`src/rtl/serial_add_seq.sv`:
```
// ---------------------------------------------------------------------------
// serial_add_seq
//
// Sequencer around an external bit-serial adder. A pair of WIDTH-bit operands
// is accepted over a valid/ready handshake and shifted out LSB-first on
// ser_a / ser_b. The adder's sum bits are shifted back in and its final
// carry is captured. The parallel result is then offered over a second
// valid/ready handshake.
//
// Ports
//   clk, rst            clock (rising edge), asynchronous active-high reset
//   in_valid/in_ready   operand handshake; in_ready is high only in IDLE
//   in_a, in_b          operands, sampled only on the accepting edge
//   ser_en              a bit is presented to the adder this cycle
//   ser_start           first bit of an operation (adder carry-in = 0)
//   ser_a, ser_b        current operand bits (0 when ser_en is low)
//   ser_sum, ser_cy     adder sum / carry-out for the current bit
//   out_valid/out_ready result handshake; held stable until accepted
//   out_sum, out_cy     (in_a + in_b) mod 2^WIDTH and the MSB carry-out
// ---------------------------------------------------------------------------
module serial_add_seq #(
    parameter int WIDTH = 4
) (
    input  logic             clk,
    input  logic             rst,
    input  logic             in_valid,
    output logic             in_ready,
    input  logic [WIDTH-1:0] in_a,
    input  logic [WIDTH-1:0] in_b,
    output logic             ser_en,
    output logic             ser_start,
    output logic             ser_a,
    output logic             ser_b,
    input  logic             ser_sum,
    input  logic             ser_cy,
    output logic             out_valid,
    input  logic             out_ready,
    output logic [WIDTH-1:0] out_sum,
    output logic             out_cy
);

    localparam int CW = (WIDTH > 1) ? $clog2(WIDTH) : 1;
    localparam logic [CW-1:0] LAST = CW'(WIDTH - 1);

    typedef enum logic [1:0] {
        IDLE  = 2'd0,
        SHIFT = 2'd1,
        DONE  = 2'd2
    } state_t;

    state_t           state_q,   state_d;
    logic [WIDTH-1:0] a_sh_q,    a_sh_d;
    logic [WIDTH-1:0] b_sh_q,    b_sh_d;
    logic [WIDTH-1:0] sum_sh_q,  sum_sh_d;
    // Separate result register so out_sum holds its last value while
    // sum_sh is busy collecting bits of the next operation.
    logic [WIDTH-1:0] out_sum_q, out_sum_d;
    logic             cy_q,      cy_d;
    logic [CW-1:0]    cnt_q,     cnt_d;

    logic             shifting;
    logic [WIDTH-1:0] sum_in;

    assign shifting = (state_q == SHIFT);
    // Incoming sum bit lands in the MSB; after WIDTH shifts bit 0 is the LSB.
    assign sum_in   = {ser_sum, sum_sh_q[WIDTH-1:1]};

    assign in_ready  = (state_q == IDLE);
    assign out_valid = (state_q == DONE);
    assign out_sum   = out_sum_q;
    assign out_cy    = cy_q;

    // Serial outputs are gated so they read 0 whenever no bit is presented.
    assign ser_en    = shifting;
    assign ser_start = shifting && (cnt_q == '0);
    assign ser_a     = shifting && a_sh_q[0];
    assign ser_b     = shifting && b_sh_q[0];

    always_comb begin
        state_d   = state_q;
        a_sh_d    = a_sh_q;
        b_sh_d    = b_sh_q;
        sum_sh_d  = sum_sh_q;
        out_sum_d = out_sum_q;
        cy_d      = cy_q;
        cnt_d     = cnt_q;
        case (state_q)
            IDLE: begin
                if (in_valid) begin
                    a_sh_d  = in_a;
                    b_sh_d  = in_b;
                    cnt_d   = '0;
                    state_d = SHIFT;
                end
            end
            SHIFT: begin
                a_sh_d   = a_sh_q >> 1;
                b_sh_d   = b_sh_q >> 1;
                sum_sh_d = sum_in;
                if (cnt_q == LAST) begin
                    // Last bit: capture final carry and the completed sum;
                    // the counter stays at LAST rather than wrapping.
                    cy_d      = ser_cy;
                    out_sum_d = sum_in;
                    state_d   = DONE;
                end else begin
                    cnt_d = cnt_q + CW'(1);
                end
            end
            DONE: begin
                if (out_ready) begin
                    state_d = IDLE;
                end
            end
            default: begin
                state_d = IDLE;
            end
        endcase
    end

    always_ff @(posedge clk or posedge rst) begin
        if (rst) begin
            state_q   <= IDLE;
            a_sh_q    <= '0;
            b_sh_q    <= '0;
            sum_sh_q  <= '0;
            out_sum_q <= '0;
            cy_q      <= 1'b0;
            cnt_q     <= '0;
        end else begin
            state_q   <= state_d;
            a_sh_q    <= a_sh_d;
            b_sh_q    <= b_sh_d;
            sum_sh_q  <= sum_sh_d;
            out_sum_q <= out_sum_d;
            cy_q      <= cy_d;
            cnt_q     <= cnt_d;
        end
    end

endmodule

```
`config.mk`:
```
export PLATFORM = ihp-sg13g2
export DESIGN_NAME = serial_add_seq
export DESIGN_NICKNAME = d
export VERILOG_FILES = /design/src/rtl/serial_add_seq.sv
export SDC_FILE = /design/constraint.sdc
export NUM_CORES = 1
export LEC_CHECK = 0
export BUFFER_PORTS_ARGS = -buffer_cell sg13g2_buf_2
export CORE_AREA = 20 20 83 86
export CTS_CLUSTER_SIZE = 5
export DETAILED_ROUTE_END_ITERATION = 7
export DIE_AREA = 0 0 103 106
export GPL_ROUTABILITY_DRIVEN = 0
export PLACE_DENSITY = 0.74
export SLEW_MARGIN = 0
export SYNTH_ARGS = -nofsm -noshare
export SYNTH_HDL_FRONTEND = slang
export SYNTH_SLANG_ARGS = --single-unit
```
`constraint.sdc`:
```
create_clock -name clk -period 0.95 [get_ports clk]
set_input_delay 0.19 -clock clk [delete_from_list [all_inputs] [get_ports clk]]
set_output_delay 0.19 -clock clk [all_outputs]
set_load 0.03 [all_outputs]
```
* Word level (Yosys, flattened, before mapping)
Index checks and enable logic that the tools add are counted.
W data, S select, Z words.
** Word-level totals
- Flip-flop bits (word level) :: 21
- Input bits :: 14
- Output and inout bits :: 11
- Word-level logic and storage cells :: 36
** Cells by class
- $add $sub $neg :: 1
- Equal/unequal tests :: 7
- Multiplexer cells :: 11
- Reduce and logical (&&, ||, !) cells :: 10
** Operators with widths (count)
- $pmux W4 S2 :: 2
- $mux W2 :: 5
- $mux W4 :: 2
- $pmux W2 S3 :: 1
- $reduce_and A3 Y1 :: 2
- $eq A2 B2 Y1 const B :: 2
- $logic_not A2 Y1 :: 2
- $ne A2 B1 Y1 const B :: 2
- $ne A2 B2 Y1 const B :: 2
- $pmux W2 S2 :: 1
- $reduce_and A2 Y1 :: 2
- $logic_and A1 B1 Y1 :: 3
- $add A2 B1 Y2 const B :: 1
- $eq A2 B1 Y1 const B :: 1
- $reduce_bool A2 Y1 :: 1

* Longest topological paths before layout
Gate-level depths: netlist of run 1.
- Depth after elaboration :: 3
- Gate-level depth with buffers :: 5
- Gate-level depth less buffers :: 3

* Worst setup path before layout of run 1
Ideal clock, no wire load.
- Path type :: register to output
- Start :: reg state_q[0]
- End :: out ser_start
- Arrival :: 0.946 ns
- Data required time :: 0.760 ns
- Setup slack :: -0.186 ns
- Cell stages (with the launch flop) :: 6
- Buffers on the path :: 2
- Cells stage by stage :: dfrbpq_1 buf_8 nor2b_2 buf_2 inv_1 nor3_1
** Between the ends
- Word-level cells in the longest chain between the ends :: 2
** RTL lines
- from (decl) :: line 51 : state_t state_q, state_d;
- from (signal assigned) :: line 131 : state_q <= state_d;
- $eq A2 B1 Y1 :: line 64 : assign shifting = (state_q == SHIFT);
- named net ser_en :: line 30 : output logic ser_en,
- $logic_and A1 B1 Y1 :: line 75 : assign ser_start = shifting && (cnt_q == '0);
- to (decl) :: line 31 : output logic ser_start,
The timed path passes the listed nets, and every way through them passes these cells.

* Worst setup path after layout of run 1
- Start :: reg state_q[0]
- End :: out ser_start
** Between the ends
- Word-level cells in the longest chain between the ends :: 2
** RTL lines (line)
- $eq A2 B1 Y1 :: 64
- $logic_and A1 B1 Y1 :: 75
Every way passes these cells.

==> results.cfg, run 1 <==
[power]
p_seq_share_pct = 48.6
swShare_pct = 29.4
p_leak_nw = 114
clock_power_share_pct = 7.1
p_int_mw = 2.69
p_per_area_nw_per_um2 = 1740
max-vdd-ir-drop_v = 0.00713
switching_power_mw = 1.12
share_comb_of_total_power_pct = 44.3

[setup_path]
endpoint_kind = output port
worstPathRequired_ns = 0.76
critPathKind = reg2out
cp_max_fo = 3
start_kind = flop
critPathArrivalTime_ns = 0.84

[logic_synthesis]
yosys_warnings = 1
ys_seq_elements = 20
synth_top_area_cell = dfrbpq_1
ys_seq_area_share_pct = 57.9
synth_cell_types = 20
syn_area_um2 = 1690
synth_top_area_share_pct = 57.9
syn-instance-count = 88
synth_area_leaders = dfrbpq_1, mux2_1, a22oi_1
syn_avg_cell_area_um2 = 19.2
syn_nets = 102

[clock_tree]
cts_max_level = 2
cts.sinks = 20
clock_path_buffers = 2
cts.clk_slew.worst_paths_ns = 0.06
cts_root_buffer = buf_2
clk_latency_ns = 0.19
cts-buffers-inserted = 5
tritoncts = done

[timing]
fin_crit_sh_pct = 108
setup_violations = 6
rsz0062_at_grt = yes
drv_fanout = 0
finClkSkew_ns = 0.00474
hold_viol_final = 0
worstMarginPinSlew_ns = 0.148
min_period_ns = 1.03
slew_headroom_pct = 94.1
max_freq_ghz = 0.972
slew_viol_final = 0
layout_setup_ws_ns = -0.0785

[routing]
wirelength_um = 3220
vias = 750
wl_per_cell_um = 24.8
drt_iter0_drc = 54
vias_per_cell = 5.77
wl_metal4_um = 25
drtPass1Iterations = 4
wl_metal2_um = 1810
top_layer = Metal4
drtAntennaViolNets = 0
wl_metal3_um = 1390
drc = 0

[placed_design]
dp_hpwl_um = 2420
post_dp_cell_area_um2 = 1950
post-place-ws_ns = 0.0515
dp.cells = 119
port-buffer-count = 24

[die]
rows = 16
die_w_um = 103
tapCellCount = 0
core_area_um2 = 3770
dieArea_um2 = 10900
chipHeight_um = 106
ioPinCount = 25
start_util_pct = 44.9

[global_route]
grt_max_degree = 9
overflow = 0
grt_usage_pct = 4.50
grt_pass1_vias = 807
grt_pass1_wl_um = 5150
antenna_found_initial = 0

[outcome]
outcome = finished with violations
violations = negative setup slack

[finish]
area_growth_pct = 29.9
fin_nets = 146
stdcell_count = 130
layout_common_cells = buf_2, dfrbpq_1, a22oi_1
diodes = 0
final_core_util_pct = 58.3
drive_gt1_share_pct = 35.4
final_cell_area_um2 = 2200
mostFrequentLayoutCell = buf_2

[worst_hold_path]
hold_class = in2reg

[run]
cap_violations = 0
flip-flops by register name, summed over array words and instances, names as in the netlist:
register and count:
sum_sh_q 3, out_sum 4, b_sh_q 4, cnt_q 2
a_sh_q 4, state_q 2, out_cy 1
stage by stage:
stage	power (mW)	hold slack, ns	setup TNS (ns)
floorplan	2.83	0.270	-0.00100
CTS	3.66	0.184	-0.189
global placement	3.10	0.290	0
finish	3.82	0.195	-0.249
detailed placement	3.14	0.298	0
global route	4.04	0.184	-0.708
cell usage after synthesis:
master,count
a21o_1,1
a21oi_1,3
a22oi_1,12
and2_1,4
buf_1,2
buf_2,1
buf_8,2
dfrbpq_1,20
inv_1,4
mux2_1,8
nand2_1,7
nand2b_1,3
nand3_1,1
nor2_1,3
nor2_2,1
nor2b_1,8
nor2b_2,1
nor3_1,2
o21ai_1,4
or2_1,1
metal layers:
metal,up-vias,GRT usage [%]
Metal1,404,-
Metal2,340,11.5
Metal3,6,7.14
Metal4,0,0
Metal5,-,0
path summary, 6_finish.rpt:
check,start,to,slack (ns),cells past startpoint
hold reg to reg,b_sh_q[3],b_sh_q[3],0.30,2
setup / recovery,state_q[0],ser_start,-0.08,5
hold / removal,in_b[3],b_sh_q[3],0.20,3
max in group asynchronous,rst,out_sum[1],0.44,3
setup reg to reg,state_q[0],out_sum[2],0,5
min in group asynchronous,rst,sum_sh_q[2],0.31,2
critical path, stage by stage (launching register included):
cell	delay (ns)
dfrbpq_2	0.20
nor2b_2	0.14
buf_8	0.10
inv_4	0.02
nor3_2	0.09
buf_8	0.11
kinds of logic (layout without fill, tap and decap cells):
logic type,count (synthesis),after routing,share of synthesized area [%]
and+or+nand+nor,31,31,15.9
AOI/OAI and AO/OA,20,20,12.2
DFF,20,20,57.9
buffers and inverters,9,51,5.47
muxes,8,8,8.58
repair_timing:
action	in CTS	in global routing
hold buffers	0	0
resized for setup	13	11
pin swaps	1	1
setup buffers	4	3
endpoints found under the setup margin	6	17
power groups by stage:
stage / combinational (mW) / sequential (mW) / clock (mW)
global placement: 1.24 / 1.85 / 0
detailed placement: 1.27 / 1.86 / 0
global route: 1.84 / 1.89 / 0.303
floorplan: 0.913 / 1.92 / 0
finish: 1.69 / 1.86 / 0.270
CTS: 1.54 / 1.85 / 0.275
cell type report:
cell class                 count  area [um^2]
timing repair buffer          42          503
sequential                    20          983
multi-input combinational     59          640
fill                         211         1570
clock buffer                   5         45.4
inverter                       4         27.2
Note: power is estimated with default switching activity, not from simulation.
==> inputs of run 2 (changes only) <==
--- a/config.mk
+++ b/config.mk
@@ -12,6 +12,7 @@
 export DIE_AREA = 0 0 103 106
 export GPL_ROUTABILITY_DRIVEN = 0
 export PLACE_DENSITY = 0.74
+export SETUP_SLACK_MARGIN = 0.4
 export SLEW_MARGIN = 0
 export SYNTH_ARGS = -nofsm -noshare
 export SYNTH_HDL_FRONTEND = slang
==> run 2 against run 1 <==
The run still ends with negative setup slack unresolved; register-to-register slack worse by 0.02 ns; critical path depth is 1 lower; non-clock buffer count is 5 higher; sequential cell count unchanged; cell area grew 8.3%; cell count grew 6.2%; via count up 8.4%; fmax rose by 2.0%; die area unchanged.
==> results.cfg, run 2 (synthesized netlist as in run 1, its figures left out) <==
[setup_path]
crit_path_cell_trace = nor2b_2 > inv_4 > nor3_2 > buf_8
critPathKind = reg2out
endpoint_kind = output port
cp_max_fo = 7
start_kind = flop
critPathArrivalTime_ns = 0.82
max_stage_delay_ns = 0.20
worstPathRequired_ns = 0.76
cp_top_family = simple AND/OR/NAND/NOR gates
r2r-end = out_sum[1]
cp_slowest_cell = dfrbpq_2
reg2regPathDepth = 4
critPathBufInv = 2
reg2reg_from = state_q[0]
regToRegSetupSlack_ns = -0.02

[routing]
drc = 0
wirelength_um = 3540
vias_per_cell = 5.89
drtAntennaViolNets = 0
drtPass1Iterations = 4
drt_iter0_drc = 40
vias = 813
wl_per_cell_um = 25.7

[timing]
worstMarginPinSlew_ns = 0.156
finClkSkew_ns = 0.0144
setup_violations = 12
slew_headroom_pct = 93.8
slew_viol_final = 0
min_period_ns = 1.01
rsz0062_at_grt = yes
fin_crit_sh_pct = 106
drv_fanout = 0
layout_setup_ws_ns = -0.0586
max_freq_ghz = 0.992
hold_viol_final = 0

[clock_tree]
tritoncts = done
cts_max_level = 2
cts.clk_slew.worst_paths_ns = 0.07
cts_root_buffer = buf_2
cts_hold_buf = 0
clock_path_buffers = 2
clk_latency_ns = 0.20
cts-buffers-inserted = 5
cts.sinks = 20

[global_route]
grt_pass1_wl_um = 5320
antenna_found_initial = 0
grt_pass1_vias = 848
grt_usage_pct = 4.55
overflow = 0
grt_max_degree = 9

[die]
core_area_um2 = 3770
chipHeight_um = 106
dieArea_um2 = 10900
rows = 16
start_util_pct = 44.9
ioPinCount = 25
die_w_um = 103
tapCellCount = 0

[worst_hold_path]
hp-start = in_b[3]
hold_depth = 3
hold_class = in2reg
holdPathEnd = b_sh_q[3]

[finish]
final_cell_area_um2 = 2380
area_growth_pct = 40.6
fin_nets = 151
layout_common_cells = buf_2, buf_1, dfrbpq_1, buf_8, a22oi_1
drive_gt1_share_pct = 42.8
final_core_util_pct = 63.1
mostFrequentLayoutCell = buf_2
fill_cells = 200
diodes = 0

[outcome]
violations = negative setup slack
outcome = finished with violations

[run]
cap_violations = 0

[power]
max-vdd-ir-drop_v = 0.0123
p_leak_nw = 106
finalPower_mw = 4.19
p_per_area_nw_per_um2 = 1760

[placed_design]
dp_hpwl_um = 2530
post_dp_cell_area_um2 = 1950
port-buffer-count = 24
post-place-ws_ns = 0.0536
[run 2: cell type report]
cell class	count	area [um^2]	area share, %
inverter	4	29.0	1.22
sequential	20	992	41.7
timing repair buffer	47	639	26.8
clock buffer	8	67.1	2.82
multi-input combinational	59	653	27.4
[run 2: timing repair]
action                     CTS  global route
setup buffers                7             4
gates resized for setup     34            11
pin swaps                    4            10
setup endpoints to repair   31            31
cloned                       0             0
[run 2: worst max-delay path by stage]
stage          startpoint         end  slack [ns]  cells past startpoint
4_1_cts        state_q[0]   ser_start       -0.07                      4
3_5_place_dp   state_q[0]      out_cy        0.05                      3
5_1_grt        state_q[0]   ser_start       -0.12                      4
2_1_floorplan  state_q[0]   ser_start     -0.0006                      5
6_report       state_q[0]   ser_start       -0.06                      4
3_3_place_gp   state_q[0]  out_sum[2]        0.09                      3
[run 2: metrics by stage]
step           std cells  hold WS [ns]   TNS (ns)
2_1_floorplan         88         0.270  -0.000591
3_3_place_gp         119         0.284          0
3_5_place_dp         119         0.297          0
4_1_cts              134         0.168     -0.239
5_1_grt              138         0.167      -1.03
6_report             138         0.179     -0.337
[run 2: metal layers]
| metal | vias up | global-route usage, % | wire (um) |
|---|---|---|---|
| Metal1 | 418 | - | - |
| Metal2 | 365 | 12.8 | 2040 |
| Metal3 | 30 | 6.19 | 1370 |
| Metal4 | 0 | 0.276 | 132 |
| Metal5 | - | 0 | 0 |
[run 2: report_power, final]
part           total [mW]  internal (mW)  switching [mW]
Sequential           1.89           1.71           0.186
Clock               0.326          0.140           0.186
Combinational        1.97           1.11           0.857
Total                4.19           2.96            1.23
[run 2: worst min-delay path, stage by stage]
cell and delay (ns):
buf_2 0.06, nand3_1 0.04, o21ai_1 0.05
==> inputs of run 3 (changes only) <==
==> constraint.sdc (replaced) <==
create_clock -name clk -period 1.2 [get_ports clk]
set_input_delay 0.24 -clock clk [delete_from_list [all_inputs] [get_ports clk]]
set_output_delay 0.24 -clock clk [all_outputs]
set_load 0.03 [all_outputs]
==> run 3 against run 2 <==
The run now ends clean; sequential share of layout area grew 1.0 points; worst setup slack gained 0.18 ns; clock skew shrank 0.0079 ns; sequential power shrank 23%; combinational power shrank 23%.
==> results.cfg, run 3 (synthesized netlist as in run 1, its figures left out) <==
[die]
core_area_um2 = 3770
chipHeight_um = 106
die_w_um = 103
rows = 16
dieArea_um2 = 10900
ioPinCount = 25
tapCellCount = 0
start_util_pct = 44.9

[placed_design]
port-buffer-count = 24
dp_hpwl_um = 2370

[setup_path]
cp_max_fo = 5
critPathKind = reg2out
endpoint_kind = output port
start_kind = flop
worstPathRequired_ns = 0.96
critPathArrivalTime_ns = 0.84
regToRegSetupSlack_ns = 0.17

[finish]
fill_cells = 198
area_growth_pct = 35.7
mostFrequentLayoutCell = buf_2
ff_latch_area_um2 = 982
diodes = 0
multi_input_comb_area_um2 = 653
fin_nets = 148
drive_gt1_share_pct = 41.7
layout_common_cells = buf_2, dfrbpq_1, a22oi_1

[timing]
min_period_ns = 1.08
worstMarginPinSlew_ns = 0.174
fin_crit_sh_pct = 89.7
finClkSkew_ns = 0.00645
whs_ns = 0.241
fin_tns_setup_ns = 0
hold_viol_final = 0
slew_headroom_pct = 93.1
setup_violations = 0
drv_fanout = 0
max_freq_ghz = 0.929
slew_viol_final = 0
rsz0062_at_grt = yes

[clock_tree]
tritoncts = done
cts.clk_slew.worst_paths_ns = 0.06
cts_max_level = 2
cts_root_buffer = buf_2
clock_path_buffers = 2
cts.sinks = 20
clk_latency_ns = 0.19
cts-buffers-inserted = 5
cts_hold_buf = 0

[routing]
drc = 0
drt_iter0_drc = 35
wl_per_cell_um = 24.1
vias = 760
drtPass1Iterations = 4
vias_per_cell = 5.76
wirelength_um = 3180
drtAntennaViolNets = 0

[global_route]
overflow = 0
grt_pass1_wl_um = 5060
grt_max_degree = 9
grt_pass1_vias = 796
grt_usage_pct = 4.27
antenna_found_initial = 0

[outcome]
outcome = completed

[run]
cap_violations = 0

[worst_hold_path]
hold_class = in2reg

[power]
p_per_area_nw_per_um2 = 1390
max-vdd-ir-drop_v = 0.0123
p_leak_nw = 111
[run 3: layout make-up]
class | count | share of cell area, %
multi-input combinational | 59 | 28.4
inverter | 4 | 1.26
clock buffer | 5 | 1.97
timing repair buffer | 44 | 25.6
sequential | 20 | 42.7
[run 3: worst paths after layout]
path / from / end / cells after the start
hold / removal: out_ready / state_q[1] / 3
hold reg to reg: out_sum[0] / out_sum[0] / 1
setup reg to reg: state_q[0] / out_sum[2] / 5
max in group asynchronous: rst / sum_sh_q[2] / 3
min in group asynchronous: rst / out_sum[3] / 2
setup / recovery: state_q[0] / ser_start / 4
[run 3: power by group]
| part | total [mW] | switching [mW] | internal (mW) |
|---|---|---|---|
| logic | 1.51 | 0.643 | 0.869 |
| clock network | 0.214 | 0.131 | 0.0828 |
| registers | 1.46 | 0.130 | 1.33 |
| total | 3.19 | 0.903 | 2.29 |
[run 3: through the flow]
stage / power [mW] / instances / cell area [um^2] / setup slack [ns] / utilization, %
6_report: 3.19 / 132 / 2300 / 0.124 / 60.9
5_1_grt: 3.36 / 132 / 2300 / 0.0551 / 60.9
4_1_cts: 2.89 / 126 / 2130 / 0.135 / 56.5
3_5_place_dp: 2.45 / 116 / 1930 / 0.233 / 51.0
3_3_place_gp: 2.42 / 116 / 1930 / 0.278 / 51.0
2_1_floorplan: 2.25 / 88 / 1720 / 0.199 / -
[run 3: layer usage]
| layer | routed length [um] | track usage (%) | up-vias |
|---|---|---|---|
| Metal2 | 1800 | 11.2 | 334 |
| Metal3 | 1340 | 6.58 | 12 |
| Metal1 | - | - | 414 |
| Metal4 | 41 | 0 | 0 |
| Metal5 | 0 | 0 | - |
[run 3: what timing repair did]
action / CTS / global route
pin swaps: 3 / 3
endpoints found under the setup margin: 19 / 24
setup buffers: 5 / 6
resized for setup: 20 / 18
[run 3: critical path, stage by stage (launching register included)]
cell      delay, ns
dfrbpq_1       0.19
nor2b_2        0.20
inv_4          0.05
nor3_2         0.09
buf_8          0.11
